File: src/rtl/instru_loader_if.sv
// Byte-stream input and instruction-memory write port of the boot loader.
// master: loader side; slave: byte source / memory side.
interface instru_loader_if;
    logic [7:0]  in_data;
    logic        in_valid;
    logic        in_ready;
    logic        im_we;
    logic [31:0] im_addr;
    logic [31:0] im_wdata;

    modport master (
        input  in_data, in_valid,
        output in_ready, im_we, im_addr, im_wdata
    );

    modport slave (
        output in_data, in_valid,
        input  in_ready, im_we, im_addr, im_wdata
    );
endinterface

File: src/rtl/instru_loader.sv
// Boot loader: big-endian length + word stream into instruction memory, holds the CPU until loaded.
// Optional LOADER_CHECKSUM_EN: trailing XOR checksum byte replaces the FLUSH cycle with CSUM.
module instru_loader #(
    parameter int unsigned MEM_WORDS = 64,
    parameter logic [31:0] BASE_ADDR = 32'h0000_0000
) (
    input  logic            clk,
    input  logic            rst,
    input  logic            start,
    instru_loader_if.master bus,
    output logic            cpu_hold,
    output logic            done,
    output logic            err
);

    localparam logic [2:0] LEN_HI = 3'd0;
    localparam logic [2:0] LEN_LO = 3'd1;
    localparam logic [2:0] DATA   = 3'd2;
`ifdef LOADER_CHECKSUM_EN
    localparam logic [2:0] CSUM   = 3'd6;
`else
    localparam logic [2:0] FLUSH  = 3'd3;
`endif
    localparam logic [2:0] DONE   = 3'd4;
    localparam logic [2:0] ERR    = 3'd5;

    logic [2:0]  state;
    logic [15:0] len;
    logic [15:0] word_cnt;
    logic [1:0]  byte_cnt;
    logic [31:0] shift_reg;
    logic [15:0] n_len;
    logic        ready;
    logic        take;
`ifdef LOADER_CHECKSUM_EN
    logic [7:0]  csum;
`endif

    always_comb begin
        ready = 1'b0;
        case (state)
            LEN_HI, LEN_LO, DATA: ready = 1'b1;
`ifdef LOADER_CHECKSUM_EN
            CSUM:                 ready = 1'b1;
`endif
            default:              ready = 1'b0;
        endcase
    end

    assign bus.in_ready = ready;
    assign take         = ready & bus.in_valid;
    assign n_len        = {len[15:8], bus.in_data};
    assign cpu_hold     = (state != DONE);
    assign done         = (state == DONE);
    assign err          = (state == ERR);

    always_ff @(posedge clk) begin
        if (rst) begin
            state        <= LEN_HI;
            len          <= '0;
            word_cnt     <= '0;
            byte_cnt     <= '0;
            shift_reg    <= '0;
            bus.im_we    <= 1'b0;
            bus.im_addr  <= BASE_ADDR;
            bus.im_wdata <= '0;
`ifdef LOADER_CHECKSUM_EN
            csum         <= '0;
`endif
        end else begin
            bus.im_we <= 1'b0;
            case (state)
                LEN_HI: begin
                    if (take) begin
                        len[15:8] <= bus.in_data;
                        state     <= LEN_LO;
                    end
                end
                LEN_LO: begin
                    if (take) begin
                        len[7:0] <= bus.in_data;
                        if (n_len == 16'd0) begin
`ifdef LOADER_CHECKSUM_EN
                            state <= CSUM;
`else
                            state <= DONE;
`endif
                        end else if (32'(n_len) > MEM_WORDS) begin
                            state <= ERR;
                        end else begin
                            state <= DATA;
                        end
                    end
                end
                DATA: begin
                    if (take) begin
                        shift_reg <= {shift_reg[23:0], bus.in_data};
                        byte_cnt  <= byte_cnt + 2'd1;
`ifdef LOADER_CHECKSUM_EN
                        csum      <= csum ^ bus.in_data;
`endif
                        // Fourth byte completes a word: write it while still accepting bytes.
                        if (byte_cnt == 2'd3) begin
                            bus.im_we    <= 1'b1;
                            bus.im_wdata <= {shift_reg[23:0], bus.in_data};
                            bus.im_addr  <= BASE_ADDR + {14'b0, word_cnt, 2'b00};
                            word_cnt     <= word_cnt + 16'd1;
                            if (word_cnt == len - 16'd1) begin
`ifdef LOADER_CHECKSUM_EN
                                state <= CSUM;
`else
                                state <= FLUSH;
`endif
                            end
                        end
                    end
                end
`ifdef LOADER_CHECKSUM_EN
                CSUM: begin
                    if (take) begin
                        state <= (csum == bus.in_data) ? DONE : ERR;
                    end
                end
`else
                FLUSH: begin
                    state <= DONE;
                end
`endif
                DONE, ERR: begin
                    if (start) begin
                        state       <= LEN_HI;
                        len         <= '0;
                        word_cnt    <= '0;
                        byte_cnt    <= '0;
                        shift_reg   <= '0;
                        bus.im_addr <= BASE_ADDR;
`ifdef LOADER_CHECKSUM_EN
                        csum        <= '0;
`endif
                    end
                end
                default: begin
                    state <= LEN_HI;
                end
            endcase
        end
    end

endmodule

File: src/flat_wrapper.sv
// flat-port wrapper written by rule: the top's interface ports become plain ports
module instru_loader_flat 
#(
    parameter int unsigned MEM_WORDS = 64,
    parameter logic [31:0] BASE_ADDR = 32'h0000_0000
)
  (clk, rst, start, cpu_hold, done, err, bus_in_data, bus_in_valid, bus_in_ready, bus_im_we, bus_im_addr, bus_im_wdata);
  instru_loader_if bus_i ();
  input  logic clk;
  input  logic rst;
  input  logic start;
  output logic cpu_hold;
  output logic done;
  output logic err;
  input wire logic [$bits(bus_i.in_data)-1:0] bus_in_data;
  input wire logic [$bits(bus_i.in_valid)-1:0] bus_in_valid;
  output wire logic [$bits(bus_i.in_ready)-1:0] bus_in_ready;
  output wire logic [$bits(bus_i.im_we)-1:0] bus_im_we;
  output wire logic [$bits(bus_i.im_addr)-1:0] bus_im_addr;
  output wire logic [$bits(bus_i.im_wdata)-1:0] bus_im_wdata;
  assign bus_i.in_data = bus_in_data;
  assign bus_i.in_valid = bus_in_valid;
  assign bus_in_ready = bus_i.in_ready;
  assign bus_im_we = bus_i.im_we;
  assign bus_im_addr = bus_i.im_addr;
  assign bus_im_wdata = bus_i.im_wdata;
  instru_loader #(.MEM_WORDS(MEM_WORDS), .BASE_ADDR(BASE_ADDR)) u_core (.clk(clk), .rst(rst), .start(start), .bus(bus_i), .cpu_hold(cpu_hold), .done(done), .err(err));
endmodule
File: config.mk
export PLATFORM = asap7
export DESIGN_NAME = instru_loader_flat
export DESIGN_NICKNAME = d
export VERILOG_FILES = /design/src/rtl/instru_loader_if.sv /design/src/rtl/instru_loader.sv /design/src/flat_wrapper.sv
export SDC_FILE = /design/constraint.sdc
export NUM_CORES = 1
export LEC_CHECK = 0
export CAP_MARGIN = 20
export CORE_ASPECT_RATIO = 1.25
export CORE_UTILIZATION = 53
export CORNER = BC
export CTS_BUF_LIST = BUFx16f_ASAP7_75t_R
export DETAILED_ROUTE_END_ITERATION = 7
export DONT_BUFFER_PORTS = 1
export GPL_TIMING_DRIVEN = 0
export PLACE_DENSITY = 0.78
export SYNTH_ARGS = -nofsm -noshare
export SYNTH_HDL_FRONTEND = slang
export SYNTH_SLANG_ARGS = --single-unit
File: constraint.sdc
# times in ps, capacitances in fF
create_clock -name clk -period 330 [get_ports clk]
set_input_delay 33 -clock clk [delete_from_list [all_inputs] [get_ports clk]]
set_output_delay 33 -clock clk [all_outputs]
set_load 1 [all_outputs]
File: asap7_excerpts/config.mk
# Some lines of asap7/config.mk
# The design's config.mk overrides what is set with ?=.
export DONT_USE_CELLS          = *x1p*_ASAP7* *xp*_ASAP7*
export DONT_USE_CELLS          += SDF* ICG*
export IO_PLACER_H             ?= M4
export IO_PLACER_V             ?= M5
export PLACE_DENSITY ?= 0.60
export MIN_ROUTING_LAYER       ?= M2
export MIN_CLK_ROUTING_LAYER   ?= M4
export MAX_ROUTING_LAYER       ?= M7
File: asap7_excerpts/tech.lef
# Some lines of asap7/lef/asap7_tech_1x_201209.lef
LAYER M2
  TYPE ROUTING ;
  DIRECTION HORIZONTAL ;
  WIDTH 0.018 ;
  PITCH 0.045 0.036 ;
END M2
LAYER M3
  TYPE ROUTING ;
  DIRECTION VERTICAL ;
  PITCH 0.036 ;
  WIDTH 0.018 ;
END M3
LAYER M4
  TYPE ROUTING ;
  DIRECTION HORIZONTAL ;
  PITCH 0.048 ;
  WIDTH 0.024 ;
END M4
LAYER M5
  TYPE ROUTING ;
  DIRECTION VERTICAL ;
  PITCH 0.048 ;
  WIDTH 0.024 ;
END M5
LAYER M6
  TYPE ROUTING ;
  DIRECTION HORIZONTAL ;
  PITCH 0.064 ;
  WIDTH 0.032 ;
END M6
LAYER M7
  TYPE ROUTING ;
  DIRECTION VERTICAL ;
  PITCH 0.064 ;
  WIDTH 0.032 ;
  TYPE ROUTING ;
  DIRECTION VERTICAL ;
END M7
# Some lines of asap7/lef/asap7sc7p5t_28_R_1x_220121a.lef
SITE asap7sc7p5t
  CLASS CORE ;
  SIZE 0.054 BY 0.270 ;
END asap7sc7p5t
File: asap7_excerpts/setRC.tcl
# Some lines of asap7/setRC.tcl
# Resistance in kohm and capacitance in fF, per um of wire. Final timing uses extracted values instead.
set_layer_rc -layer M2 -resistance 4.62311E-02 -capacitance 1.84542E-01
set_layer_rc -layer M3 -resistance 3.63251E-02 -capacitance 1.53955E-01
set_layer_rc -layer M4 -resistance 2.03083E-02 -capacitance 1.89434E-01
set_layer_rc -layer M5 -resistance 1.93005E-02 -capacitance 1.71593E-01
set_layer_rc -layer M6 -resistance 1.18619E-02 -capacitance 1.76146E-01
set_layer_rc -layer M7 -resistance 1.25311E-02 -capacitance 1.47030E-01
set_wire_rc -signal -resistance 3.23151E-02 -capacitance 1.73323E-01
set_wire_rc -clock -resistance 5.13971E-02 -capacitance 1.44549E-01
File: asap7_excerpts/cells.lib
/* An excerpt, not the whole library; the values are those that the flow read. It holds, for a
   selection of cell families, the type with the most instances after synthesis of run 1. It also
   covers part of the worst setup path after synthesis of run 1. Some of that path's arcs have their
   delay table, with only the index points near the path's slews and loads. Of an arc's conditions,
   only those that set its delay on the path are kept. The other tables are samples, cut to their
   first index points. All files have the units and conditions of the first. Other cells, attributes
   and tables are omitted. */
/* asap7/lib/NLDM/asap7sc7p5t_AO_RVT_FF_nldm_211120.lib.gz */
library (asap7sc7p5t_AO_RVT_FF_nldm_211120) {
  delay_model : table_lookup;
  capacitive_load_unit (1,ff);
  leakage_power_unit : "1pW";
  time_unit : "1ps";
  voltage_unit : "1V";
  nom_temperature : 0;
  nom_voltage : 0.77;
  operating_conditions (PVT_0P77V_0C) {
    process : 1;
    temperature : 0;
    voltage : 0.77;
  }
  lu_table_template (delay_template_7x7_x1) {
    variable_1 : input_net_transition;
    variable_2 : total_output_net_capacitance;
  }
  cell (AO221x2_ASAP7_75t_R) {
    area : 0.16038;
    pin (Y) {
      direction : output;
      function : "(A1 * A2) + (B1 * B2) + (C)";
      timing () {
        related_pin : "B2";
        timing_sense : positive_unate;
        timing_type : combinational;
        when : "(A1 * !A2 * B1 * !C)";
        cell_fall (delay_template_7x7_x1) {
          index_1 ("5, 10, 20");
          index_2 ("2.88, 5.76");
          values ( \
            "27.1272, 31.8806", \
            "28.367, 33.12", \
            "31.187, 35.9314" \
          );
        }
      }
    }
    pin (A1) {
      direction : input;
      capacitance : 0.523944;
    }
    pin (A2) {
      direction : input;
      capacitance : 0.489429;
    }
    pin (B1) {
      direction : input;
      capacitance : 0.570629;
    }
    pin (B2) {
      direction : input;
      capacitance : 0.537131;
    }
    pin (C) {
      direction : input;
      capacitance : 0.533998;
    }
  }
}
/* asap7/lib/NLDM/asap7sc7p5t_INVBUF_RVT_FF_nldm_220122.lib.gz */
library (asap7sc7p5t_INVBUF_RVT_FF_nldm_211120) {
  lu_table_template (delay_template_7x7_x1) {
    variable_1 : input_net_transition;
    variable_2 : total_output_net_capacitance;
  }
  cell (BUFx2_ASAP7_75t_R) {
    area : 0.0729;
    leakage_power () {
      value : 86.9786;
    }
    pin (Y) {
      direction : output;
      function : "A";
    }
    pin (A) {
      direction : input;
      capacitance : 0.577042;
    }
  }
  cell (INVx1_ASAP7_75t_R) {
    area : 0.04374;
    leakage_power () {
      value : 32.6162;
    }
    pin (Y) {
      direction : output;
      function : "!A";
      timing () {
        related_pin : "A";
        timing_sense : negative_unate;
        timing_type : combinational;
        cell_fall (delay_template_7x7_x1) {
          index_1 ("10, 20, 40");
          index_2 ("2.88, 5.76, 11.52");
          values ( \
            "11.3697, 17.9746, 31.2557", \
            "14.3589, 21.2492, 34.4354", \
            "18.6943, 27.2499, 40.9069" \
          );
        }
      }
    }
    pin (A) {
      direction : input;
      capacitance : 0.683716;
    }
  }
}
/* asap7/lib/NLDM/asap7sc7p5t_SIMPLE_RVT_FF_nldm_211120.lib.gz */
library (asap7sc7p5t_SIMPLE_RVT_FF_nldm_250407) {
  lu_table_template (delay_template_7x7) {
    variable_1 : input_net_transition;
    variable_2 : total_output_net_capacitance;
  }
  cell (AND2x4_ASAP7_75t_R) {
    area : 0.1458;
    pin (Y) {
      direction : output;
      function : "(A * B)";
      timing () {
        related_pin : "B";
        timing_sense : positive_unate;
        timing_type : combinational;
        cell_rise (delay_template_7x7) {
          index_1 ("5, 10");
          index_2 ("2.88, 5.76");
          values ( \
            "14.0492, 16.5452", \
            "15.5063, 17.9984" \
          );
        }
      }
    }
    pin (A) {
      direction : input;
      capacitance : 1.12829;
    }
    pin (B) {
      direction : input;
      capacitance : 1.0873;
    }
  }
  cell (NAND2x1_ASAP7_75t_R) {
    area : 0.08748;
    cell_leakage_power : 73.0228;
    leakage_power () {
      value : 73.0228;
    }
    pin (Y) {
      direction : output;
      function : "(!A) + (!B)";
    }
    pin (A) {
      direction : input;
      capacitance : 1.07898;
    }
    pin (B) {
      direction : input;
      capacitance : 1.08055;
    }
  }
  cell (OR4x1_ASAP7_75t_R) {
    area : 0.10206;
    pin (Y) {
      direction : output;
      function : "(A) + (B) + (C) + (D)";
      timing () {
        related_pin : "B";
        timing_sense : positive_unate;
        timing_type : combinational;
        cell_fall (delay_template_7x7) {
          index_1 ("10, 20, 40");
          index_2 ("0.72, 1.44, 2.88");
          values ( \
            "24.6858, 27.5613, 32.2623", \
            "26.8262, 29.6945, 34.3977", \
            "30.6761, 33.656, 38.4304" \
          );
        }
      }
      timing () {
        related_pin : "D";
        timing_sense : positive_unate;
        timing_type : combinational;
        cell_fall (delay_template_7x7) {
          index_1 ("5, 10, 20, 40");
          index_2 ("0.72, 1.44, 2.88");
          values ( \
            "25.4774, 28.3551, 33.0621", \
            "26.2724, 29.148, 33.85", \
            "27.7786, 30.6621, 35.3639", \
            "30.1552, 33.0999, 37.8695" \
          );
        }
      }
    }
    pin (A) {
      direction : input;
      capacitance : 0.65693;
    }
    pin (B) {
      direction : input;
      capacitance : 0.613645;
    }
    pin (C) {
      direction : input;
      capacitance : 0.612334;
    }
    pin (D) {
      direction : input;
      capacitance : 0.630443;
    }
  }
  cell (XOR2x2_ASAP7_75t_R) {
    area : 0.16038;
    pin (Y) {
      direction : output;
      function : "(A * !B) + (!A * B)";
      timing () {
        related_pin : "B";
        timing_sense : non_unate;
        timing_type : combinational;
        cell_rise (delay_template_7x7) {
          index_1 ("10, 20, 40");
          index_2 ("1.44, 2.88, 5.76");
          values ( \
            "25.3921, 28.0178, 32.4869", \
            "28.3523, 30.9757, 35.4471", \
            "32.7811, 35.3928, 39.8584" \
          );
        }
      }
    }
    pin (A) {
      direction : input;
      capacitance : 0.995826;
    }
    pin (B) {
      direction : input;
      capacitance : 1.08174;
    }
  }
}
/* asap7/lib/NLDM/asap7sc7p5t_SEQ_RVT_FF_nldm_220123.lib */
library (asap7sc7p5t_SEQ_RVT_FF_nldm_220123) {
  lu_table_template (delay_template_7x7) {
    variable_1 : input_net_transition;
    variable_2 : total_output_net_capacitance;
  }
  power_lut_template (passive_power_template_7x1) {
    variable_1 : input_transition_time;
  }
  cell (DFFHQNx1_ASAP7_75t_R) {
    area : 0.2916;
    leakage_power () {
      value : 150.698;
    }
    pin (QN) {
      direction : output;
      function : "IQN";
      timing () {
        related_pin : "CLK";
        timing_sense : non_unate;
        timing_type : rising_edge;
        cell_rise (delay_template_7x7) {
          index_1 ("5, 10, 20");
          index_2 ("2.88, 5.76, 11.52");
          values ( \
            "42.5329, 51.6495, 67.6078", \
            "44.0722, 53.2093, 69.1807", \
            "46.6707, 55.7888, 71.7458" \
          );
        }
      }
    }
    pin (CLK) {
      direction : input;
      capacitance : 0.52201;
      internal_power () {
        when : "(!D * !QN)";
        fall_power (passive_power_template_7x1) {
          index_1 ("5, 10, 20");
          values ( \
            "0.729938, 0.724046, 0.718802" \
          );
        }
      }
    }
    pin (D) {
      direction : input;
      capacitance : 0.62135;
    }
    ff (IQN,IQNN) {
      clocked_on : "CLK";
      next_state : "!D";
    }
  }
}
# The excerpt's cells in the synthesized netlist of run 1
[synth_cell_usage]
columns = ["cell", "n", "total_area_um2"]
rows = [
  ["DFFHQNx1", 110, 32.076],
  ["INVx1", 75, 3.280],
  ["BUFx2", 47, 3.426],
  ["NAND2x1", 46, 4.024],
  ["XOR2x2", 13, 2.085],
  ["OR4x1", 13, 1.327],
  ["AO221x2", 1, 0.160],
  ["AND2x4", 1, 0.146],
  ["other types (29)", 283, 29.904],
  ["all cells", 589, 76.428],
]

# Worst setup path after synthesis of run 1, arc by arc
# No wires, ideal clock.
[synth_launch]
kind = "register -> register"
launch_clock_arrival_ps = 0.0
[synth_path_arcs]
columns = ["cell", "arc", "edges", "input_slew_ps", "load_cap_fF", "arc_delay_ps", "t_out_ps"]
rows = [
  ["DFFHQNx1", "CLK->QN", "rise->rise", 0.0, 4.05, 44.7, 44.7],
  ["INVx1", "A->Y", "rise->fall", 32.4, 3.65, 19.2, 63.9],
  ["OR4x1", "B->Y", "fall->fall", 24.6, 1.11, 29.3, 93.1],
  ["AO221x2", "B2->Y", "fall->fall", 12.1, 4.55, 31.7, 124.8],
  ["OR3x2", "C->Y", "fall->fall", 18.2, 4.89, 32.9, 157.7],
  ["OR4x1", "D->Y", "fall->fall", 18.9, 1.08, 29.0, 186.8],
  ["XOR2x2", "B->Y", "fall->rise", 12.3, 1.09, 25.4, 212.2],
  ["AND2x4", "B->Y", "rise->rise", 8.2, 0.62, 13.0, 225.2],
]
[synth_capture]
arrival_ps = 225.2
required_time_ps = 315.1
setup_slack_ps = 89.8

==> impl_metrics.py, run 1 <==
metrics = {
    "pwr": {
        "p_int_w": 0.000911,
        "p_leak_nw": 56.7,
        "power_density_nw_per_um2": 14100,
        "ir_drop_uv": 6700,
        "seq_power_share": 0.435,
        "power_frac_clock": 0.463,
        "switchingPower_w": 0.000287,
        "p_comb_frac": 0.102,
        "p_sw_frac": 0.239,
    },
    "min_path": {
        "worstHoldStart": "start",
        "hp-class": "primary input to flop",
    },
    "timing": {
        "tns_ps": 0,
        "period_minus_slack_ps": 258,
        "fin_skew_ps": 3.47,
        "min_period_over_period": 0.782,
        "relSlewSlack": 0.723,
        "fmax_mhz": 3880,
        "hold_viol_final": 0,
        "rsz0062_at_grt": "false",
        "drv_slew": 0,
        "setup_viol": 0,
        "worst_slew_pin_slew_ps": 88.7,
    },
    "cells_and_area": {
        "nFillCells": 690,
        "n_antenna_cell": 0,
        "layout-drive-gt1-share": 0.318,
        "largest_register_ffs": 32,
        "fin_util": 0.600,
        "final_nets": 635,
        "area.growth.synth_to_final_pct": 11.0,
    },
    "global_routing": {
        "overflow": 0,
        "m2_usage": 0.182,
        "grt_pass1_wl_um": 2450,
        "grt_max_degree": 20,
        "busiest_layer": "M3",
        "m4_usage": 0.0256,
        "gr-usage-m3": 0.223,
        "grt_usage": 0.0961,
        "grt_pass1_vias": 4980,
    },
    "cts": {
        "cts_root_buf": "BUFx16f",
        "cts-resized-gates": 0,
        "cts-htree-levels": 3,
        "clk_latency_ps": 39,
        "cts_buffer_depth": 2,
        "cts.sinks": 110,
        "cts_buffers": 9,
        "cts_tree": "built",
        "path_clk_slew_ps": 11,
    },
    "detailed_routing": {
        "ant_nets": 0,
        "drt_pass1_iterations": 4,
        "vias_per_cell": 7.18,
        "remaining_drc_errors": 0,
        "drtIter0Drc": 107,
        "wl_per_cell_um": 2.16,
        "wirelength_um": 1570,
        "vias": 5215,
    },
    "yosys": {
        "synth_warnings": 1,
        "ys_async_sr_fraction": 0,
        "synth_comb_area_leader": "simple AND/OR/NAND/NOR gates",
        "synth_commonest_cells": "DFFHQNx1 (110), INVx1 (75), BUFx2 (47)",
        "synth_top_area_cell": "DFFHQNx1",
        "synth_cells": 589,
        "synthAdderAreaFrac": 0,
        "synth_area_per_cell_um2": 0.130,
        "synth_top_flop_cell": "DFFHQNx1",
        "synth_compound_area_frac": 0.191,
        "synth_top_area_share": 0.420,
        "seq_area_frac_synth": 0.420,
        "yosys.area_share.simple": 0.241,
        "yosysUniqueCellTypes": 37,
        "synth.most_common_cell": "DFFHQNx1",
        "ys_ff_latch": 110,
        "synthXorXnorAreaFrac": 0.0504,
        "syn_area_um2": 76.4,
        "synth_top_cells_by_area": "DFFHQNx1 (42%), OA211x2 (5.5%), NAND2x1 (5.3%)",
    },
    "placed_design": {
        "port_buffers": 0,
        "routabilityCongestion": 0.585,
        "dp_hpwl_um": 1180,
    },
    "floorplanning": {
        "num_rows": 49,
        "core_um2": 141,
        "die_y_um": 15.4,
        "fp.dieW_um": 12.7,
        "die_area_um2": 197,
        "io_pins": 81,
        "initial_core_util": 0.540,
    },
    "run_status": {
        "status": "completed",
    },
    "worst_setup_path": {
        "critPathMaxStageDelay_ps": 53,
        "crit_slowest_cell": "DFFHQNx1",
        "worstSetupPathType": "flop to flop",
        "crit_start": "u_core.len[1]",
        "reg2reg_setup_slack_ps": 72,
        "cp-start-kind": "flop",
        "critical_path.max_fanout": 10,
        "cp.required_ps": 354,
        "cp_cell_sequence": "AND4x2, BUFx6f, AND3x1, XNOR2x2, OR4x1, OR5x1, AO21x1, AOI221x1",
        "worstReg2RegStart": "u_core.len[1]",
        "cp-end-kind": "flop",
        "worstPathArrival_ps": 282,
    },
    "flow_run": {
        "maxCapViolCount": 0,
    },
}
==> final cells by class <==
cell class / count / area, um2 / share of cell area
repair buffers: 8 / 0.583 / 0.00688
tie cells: 16 / 0.700 / 0.00825
clock buffers: 12 / 3.85 / 0.0454
flip-flops and latches: 110 / 32.1 / 0.378
multi-input cells: 348 / 36.9 / 0.435
clock inverters: 4 / 0.437 / 0.00516
plain buffers: 52 / 3.98 / 0.0469
inverters: 78 / 3.46 / 0.0407
well taps: 98 / 2.86 / 0.0337
==> metal layers <==
layer | vias to the layer above | wire length [um]
M1 | 2026 | -
M2 | 2831 | 515
M3 | 285 | 869
M4 | 73 | 115
M5 | 0 | 70
M6 | 0 | 0
M7 | - | 0
==> stage by stage <==
step	hold slack [ps]	power, W	instance area, um2	std cells	setup slack, ps
3_5_place_dp	35.7	0.000654	79.9	702	76.5
4_1_cts	4.87	0.00120	84.8	726	74.9
5_1_grt	4.53	0.00122	84.8	726	68.3
2_1_floorplan	34.6	0.000643	77.1	604	89.8
6_report	5.69	0.00120	84.8	726	72.1
3_3_place_gp	35.5	0.000652	79.9	702	78.0
==> repair_timing <==
action	in CTS	in global routing
hold endpoints to repair	11	0
setup buffers	0	0
hold buffers	8	0
==> power by group through the flow <==
stage          registers [W]  clock network, W  logic (W)
2_1_floorplan       0.000536                 0   0.000107
5_1_grt             0.000521          0.000570   0.000127
3_3_place_gp        0.000537                 0   0.000115
6_report            0.000521          0.000555   0.000122
3_5_place_dp        0.000537                 0   0.000117
4_1_cts             0.000522          0.000556   0.000121
==> cells in the final DEF (no fill, tap or decap), types with 3 or more instances in the layout <==
| master | Yosys | final |
|---|---|---|
| AO22x1 | 13 | 13 |
| BUFx16f | 0 | 12 |
| AND4x1 | 8 | 8 |
| OR5x1 | 4 | 4 |
| OR3x1 | 46 | 46 |
| XNOR2x2 | 11 | 11 |
| OA211x2 | 36 | 36 |
| AOI21x1 | 16 | 16 |
| AND3x1 | 18 | 18 |
| OR2x2 | 6 | 6 |
| NAND2x1 | 46 | 46 |
| OR4x1 | 13 | 13 |
| XOR2x2 | 13 | 13 |
| OA21x2 | 25 | 25 |
| DFFHQNx1 | 110 | 110 |
| INVx2 | 3 | 3 |
| OAI22x1 | 10 | 10 |
| INVx1 | 75 | 75 |
| AO21x1 | 9 | 9 |
| AND5x1 | 4 | 4 |
| OAI21x1 | 6 | 6 |
| TIELOx1 | 1 | 16 |
| BUFx2 | 47 | 55 |
| NOR2x1 | 22 | 22 |
| AND2x2 | 26 | 26 |
| AO32x1 | 4 | 4 |
==> worst max-delay path: cells and delay by family (launching register included) <==
kind,cells,cell delay [ps]
AOI/OAI and AO/OA,2,29
xor gates and xnor gates,1,25
buffers and inverters,1,18
DFF,1,53
and+or+nand+nor,4,116
==> cells by family after synthesis <==
family	count (synthesis)
compound gates	124
simple gates	200
xor+xnor	24
flops	110
other cells	1
buf+inv	130
==> worst paths after layout <==
kind / endpoint / depth (start not counted)
setup / recovery: u_core.state[0] / 8
hold reg to reg: u_core.bus.im_addr[9] / 1
setup reg to reg: u_core.state[0] / 8
hold / removal: u_core.state[2] / 2
No activity file was read; power rests on OpenSTA's default activity.
==> run 2: changes to the inputs <==
PLACE_DENSITY = 0.8   (was 0.78)
clock period = 230 ps   (was 330 ps; I/O delays follow)
==> run 2 against run 1 <==
  * The flow now finishes with violations (negative setup slack)
  * Via count up 1.7%
  * Count of clock-buffer cells in the layout fell by 3
  * Clock skew rose by 0.42 ps
  * Critical path type unchanged
  * Largest power group is now registers
  * Highest routed layer unchanged
==> impl_metrics.py, run 2 (same netlist as run 1, synthesis figures left out) <==
metrics = {
    "cts": {
        "clk_latency_ps": 39,
        "cts.sinks": 110,
        "cts_buffer_depth": 2,
        "cts_tree": "built",
        "cts_buffers": 9,
        "cts-htree-levels": 3,
        "path_clk_slew_ps": 10,
        "cts_root_buf": "BUFx16f",
    },
    "timing": {
        "tns_ps": -4.15,
        "relSlewSlack": 0.714,
        "drv_slew": 0,
        "fmax_mhz": 4270,
        "timing.hold.ws_ps": 1.83,
        "fin_skew_ps": 3.89,
        "layout_setup_ws_ps": -4.15,
        "period_minus_slack_ps": 234,
        "min_period_over_period": 1.02,
        "rsz0062_at_grt": "true",
        "setup_viol": 1,
        "worst_slew_pin_slew_ps": 91.7,
        "hold_viol_final": 0,
    },
    "pwr": {
        "switchingPower_w": 0.000392,
        "ir_drop_uv": 10600,
        "p_sw_frac": 0.246,
        "p_int_w": 0.00120,
        "seq_power_share": 0.469,
        "power_frac_clock": 0.410,
        "power_density_nw_per_um2": 18500,
        "p_comb_frac": 0.121,
        "p_leak_nw": 59.2,
    },
    "cells_and_area": {
        "largest_register_ffs": 32,
        "layout_common_cells": "DFFHQNx1 (108), INVx1 (74), BUFx2 (57), OR3x1 (46), NAND2x1 (46)",
        "final_nets": 658,
        "n_antenna_cell": 0,
        "final_common_cell": "DFFHQNx1",
        "area.growth.synth_to_final_pct": 12.7,
        "layout-drive-gt1-share": 0.348,
        "final_area_um2": 86.1,
        "fin_util": 0.609,
    },
    "detailed_routing": {
        "ant_nets": 0,
        "wl_per_cell_um": 2.14,
        "drt_pass1_iterations": 3,
        "drtIter0Drc": 111,
        "vias": 5304,
        "wirelength_um": 1600,
        "remaining_drc_errors": 0,
        "vias_per_cell": 7.09,
    },
    "worst_setup_path": {
        "crit_slowest_cell": "DFFHQNx2",
        "critPathBufInv": 1,
        "critPathMaxStageDelay_ps": 41,
        "crit_family": "simple AND/OR/NAND/NOR gates",
        "cp.required_ps": 256,
        "reg2reg_setup_slack_ps": -4,
        "worstReg2RegStart": "u_core.len[1]",
        "r2r_end": "u_core.state[0]",
        "ff2ff_path_depth": 8,
        "worstPathArrival_ps": 260,
        "critical_path.max_fanout": 6,
        "cp-start-kind": "flop",
        "cp-end-kind": "flop",
        "worstSetupPathType": "flop to flop",
        "cp_cell_sequence": "AND4x2, BUFx6f, AND3x1, XNOR2x2, OR4x1, OR5x1, AO21x1, AOI221x1",
    },
    "flow_run": {
        "maxCapViolCount": 0,
    },
    "global_routing": {
        "grt_max_degree": 18,
        "grt_pass1_wl_um": 2440,
        "grt_pass1_vias": 4902,
        "overflow": 0,
        "grt_usage": 0.0965,
    },
    "placed_design": {
        "port_buffers": 0,
        "placed_area_um2": 80.0,
        "dp_hpwl_um": 1170,
        "routabilityCongestion": 0.583,
        "place_ws_ps": -17.5,
    },
    "min_path": {
        "hp-class": "primary input to flop",
        "hold_depth": 2,
        "worstHoldStart": "bus_in_data[1]",
        "min_to": "u_core.len[1]",
    },
    "run_status": {
        "violations": "negative setup slack",
        "status": "finished with violations",
    },
    "floorplanning": {
        "io_pins": 81,
        "initial_core_util": 0.540,
        "die_area_um2": 197,
        "core_um2": 141,
        "num_rows": 49,
        "die_y_um": 15.4,
        "fp.dieW_um": 12.7,
    },
}
[run 2: stage by stage]
stage	std cells	power [W]
6_report	748	0.00160
5_1_grt	748	0.00162
4_1_cts	735	0.00158
3_5_place_dp	702	0.000939
3_3_place_gp	702	0.000936
2_1_floorplan	604	0.000923
[run 2: per-layer routing]
layer / vias to the layer above / wire [um] / GRT usage
M1: 2071 / - / -
M2: 2896 / 540 / 0.190
M3: 272 / 880 / 0.222
M4: 65 / 124 / 0.0284
M5: 0 / 51 / 0.0222
M6: 0 / 0 / 0
M7: - / 0 / 0
[run 2: worst max path at each step]
stage	to	start	cells past startpoint
floorplan	u_core.word_cnt[13]	u_core.word_cnt[4]	7
global placement	u_core.state[0]	u_core.len[1]	8
detailed placement	u_core.state[0]	u_core.len[1]	8
CTS	u_core.state[0]	u_core.len[1]	8
global route	u_core.state[0]	u_core.len[1]	8
finish	u_core.state[0]	u_core.len[1]	8
[run 2: power by group through the flow]
| stage | clock network [W] | registers, W | logic (W) |
|---|---|---|---|
| after floorplan | 0 | 0.000769 | 0.000154 |
| after global placement | 0 | 0.000771 | 0.000165 |
| after detailed placement | 0 | 0.000771 | 0.000168 |
| after CTS | 0.000655 | 0.000749 | 0.000180 |
| after global routing | 0.000677 | 0.000747 | 0.000200 |
| final | 0.000655 | 0.000748 | 0.000193 |
[run 2: repair_timing]
action                                 CTS  global route
endpoints found under the hold margin   22             0
setup endpoints to repair               21            37
resized for setup                        1             5
pin swaps                                4             7
hold buffers                            11             0
setup buffers                            7            13
[run 2: layout make-up]
cell class / count / area (um2)
fill: 684 / 55.3
multi-input combinational: 348 / 36.9
sequential: 110 / 32.1
buffer: 52 / 4.13
inverter: 78 / 3.48
clock buffer: 9 / 2.89
tap: 98 / 2.86
timing repair buffer: 31 / 2.60
tie: 16 / 0.700
clock inverter: 6 / 0.481
[run 2: worst reg2reg max path: stages (launching register included)]
cell and delay (ps):
DFFHQNx2 41, AND4x2 31, BUFx6f 16, AND3x1 20
XNOR2x2 25, OR4x1 27, OR5x1 33, AO21x1 18
AOI221x1 11
==> run 3: changes to the inputs <==
RECOVER_POWER = 25   (was not set)
SKIP_LAST_GASP = 1   (was not set)
==> run 3 against run 2 <==
  * The run still ends with negative setup slack unresolved
  * Register-to-register slack got worse by 2 ps
  * Non-clock buffer count did not move
  * Final area barely moved
  * First-iteration DRC count increased by 1.8%
  * Largest power group unchanged
==> impl_metrics.py, run 3 (same netlist as run 1, synthesis figures left out) <==
metrics = {
    "worst_setup_path": {
        "cp_cell_sequence": "AND4x2, BUFx6f, AND3x1, XNOR2x2, OR4x1, OR5x1, AO21x1, AOI221x1",
        "worstSetupPathType": "flop to flop",
        "critical_path.max_fanout": 5,
        "critPathBufInv": 1,
        "crit_slowest_cell": "DFFHQNx2",
        "crit_family": "simple AND/OR/NAND/NOR gates",
        "cp-end-kind": "flop",
        "cp-start-kind": "flop",
        "critPathMaxStageDelay_ps": 41,
        "cp.required_ps": 255,
        "worstPathArrival_ps": 261,
    },
    "global_routing": {
        "grt_usage": 0.0965,
        "grt_pass1_vias": 4904,
        "overflow": 0,
        "grt_pass1_wl_um": 2440,
        "grt_max_degree": 18,
    },
    "cts": {
        "cts_buffers": 9,
        "cts-htree-levels": 3,
        "path_clk_slew_ps": 10,
        "clk_latency_ps": 38,
        "cts_buffer_depth": 2,
        "cts_root_buf": "BUFx16f",
        "cts_tree": "built",
        "cts.sinks": 110,
    },
    "timing": {
        "min_period_over_period": 1.03,
        "layout_setup_ws_ps": -6.05,
        "tns_ps": -6.05,
        "worst_slew_pin_slew_ps": 91.6,
        "drv_slew": 0,
        "hold_viol_final": 0,
        "fin_skew_ps": 3.52,
        "rsz0062_at_grt": "true",
        "fmax_mhz": 4240,
        "setup_viol": 1,
        "relSlewSlack": 0.714,
        "period_minus_slack_ps": 236,
    },
    "floorplanning": {
        "initial_core_util": 0.540,
        "core_um2": 141,
        "io_pins": 81,
        "num_rows": 49,
        "fp.dieW_um": 12.7,
        "die_area_um2": 197,
        "die_y_um": 15.4,
    },
    "detailed_routing": {
        "ant_nets": 0,
        "vias": 5282,
        "dr_wl_m4_um": 132,
        "remaining_drc_errors": 0,
        "m2_length_um": 532,
        "vias_per_cell": 7.06,
        "drt_pass1_iterations": 4,
        "wl_per_cell_um": 2.12,
        "wl_m3_um": 873,
        "wirelength_um": 1590,
        "drtIter0Drc": 113,
    },
    "placed_design": {
        "dp_hpwl_um": 1170,
        "port_buffers": 0,
        "routabilityCongestion": 0.583,
    },
    "cells_and_area": {
        "area.growth.synth_to_final_pct": 12.7,
        "fin_util": 0.609,
        "layout-drive-gt1-share": 0.346,
        "final_nets": 658,
        "layout_common_cells": "DFFHQNx1 (108), INVx1 (74), BUFx2 (57), OR3x1 (46), NAND2x1 (46)",
        "n_antenna_cell": 0,
        "final_common_cell": "DFFHQNx1",
        "largest_register_ffs": 32,
    },
    "run_status": {
        "status": "finished with violations",
        "violations": "negative setup slack",
    },
    "flow_run": {
        "maxCapViolCount": 0,
    },
    "pwr": {
        "ir_drop_uv": 10600,
        "p_leak_nw": 59.1,
        "power_density_nw_per_um2": 18500,
    },
    "min_path": {
        "hp-class": "primary input to flop",
    },
}
run 3: cell count changes in the layout (fill, tap and decap cells not counted):
cell,delta
AND4x1,+1
AND4x2,-1
run 3: what timing repair did:
item / in CTS / in global routing
setup buffers: 7 / 12
hold buffers: 11 / 0
gates resized for setup: 1 / 4
setup endpoints to repair: 21 / 37
hold endpoints to repair: 22 / 0
gates cloned: 0 / 1
pin swaps: 3 / 6
run 3: layer usage:
layer,global-route usage,share of wire
M4,0.0284,0.083
M2,0.190,0.33
M7,0,0
M6,0,0
M3,0.222,0.55
M5,0.0222,0.032
run 3: through the flow:
| step | worst slack, ps | total power, W | hold WS, ps | cell area [um2] | std cells |
|---|---|---|---|---|---|
| floorplan | -1.11 | 0.000923 | 28.2 | 77.2 | 604 |
| global placement | -15.3 | 0.000936 | 29.5 | 80.0 | 702 |
| detailed placement | -17.5 | 0.000939 | 30.0 | 80.0 | 702 |
| CTS | -6.63 | 0.00158 | 0.964 | 84.8 | 735 |
| global route | -9.38 | 0.00162 | 0.848 | 86.1 | 748 |
| finish | -6.05 | 0.00160 | 1.79 | 86.1 | 748 |
run 3: worst paths after layout:
check                          from                      to  depth (start not counted)  slack, ps
max                   u_core.len[1]         u_core.state[0]                          8         -6
min                  bus_in_data[1]           u_core.len[1]                          2          2
max reg2reg           u_core.len[1]         u_core.state[0]                          8         -6
min reg2reg  u_core.bus.im_addr[11]  u_core.bus.im_addr[11]                          1         36
run 3: cell type report:
class,instances,area [um2]
Clock inverter,6,0.481
Sequential cell,110,32.1
Buffer,52,4.13
Fill cell,682,55.3
Multi-Input combinational cell,348,36.9
Tap cell,98,2.86
Tie cell,16,0.700
Clock buffer,9,2.89
Inverter,78,3.48
Timing Repair Buffer,31,2.60
run 3: worst register-to-register path, stage by stage (launching register included):
cell and delay, ps:
DFFHQNx2 41, AND4x2 32, BUFx6f 17, AND3x1 20, XNOR2x2 25, OR4x1 27
OR5x1 32, AO21x1 18, AOI221x1 11
run 3: report_power, final:
group	leakage [nW]	internal, W	total, W	switching [W]
clock	3.28	0.000370	0.000654	0.000284
combinational	37.7	0.0000965	0.000193	0.0000964
sequential	18.2	0.000737	0.000748	0.0000108
total	59.1	0.00120	0.00160	0.000391
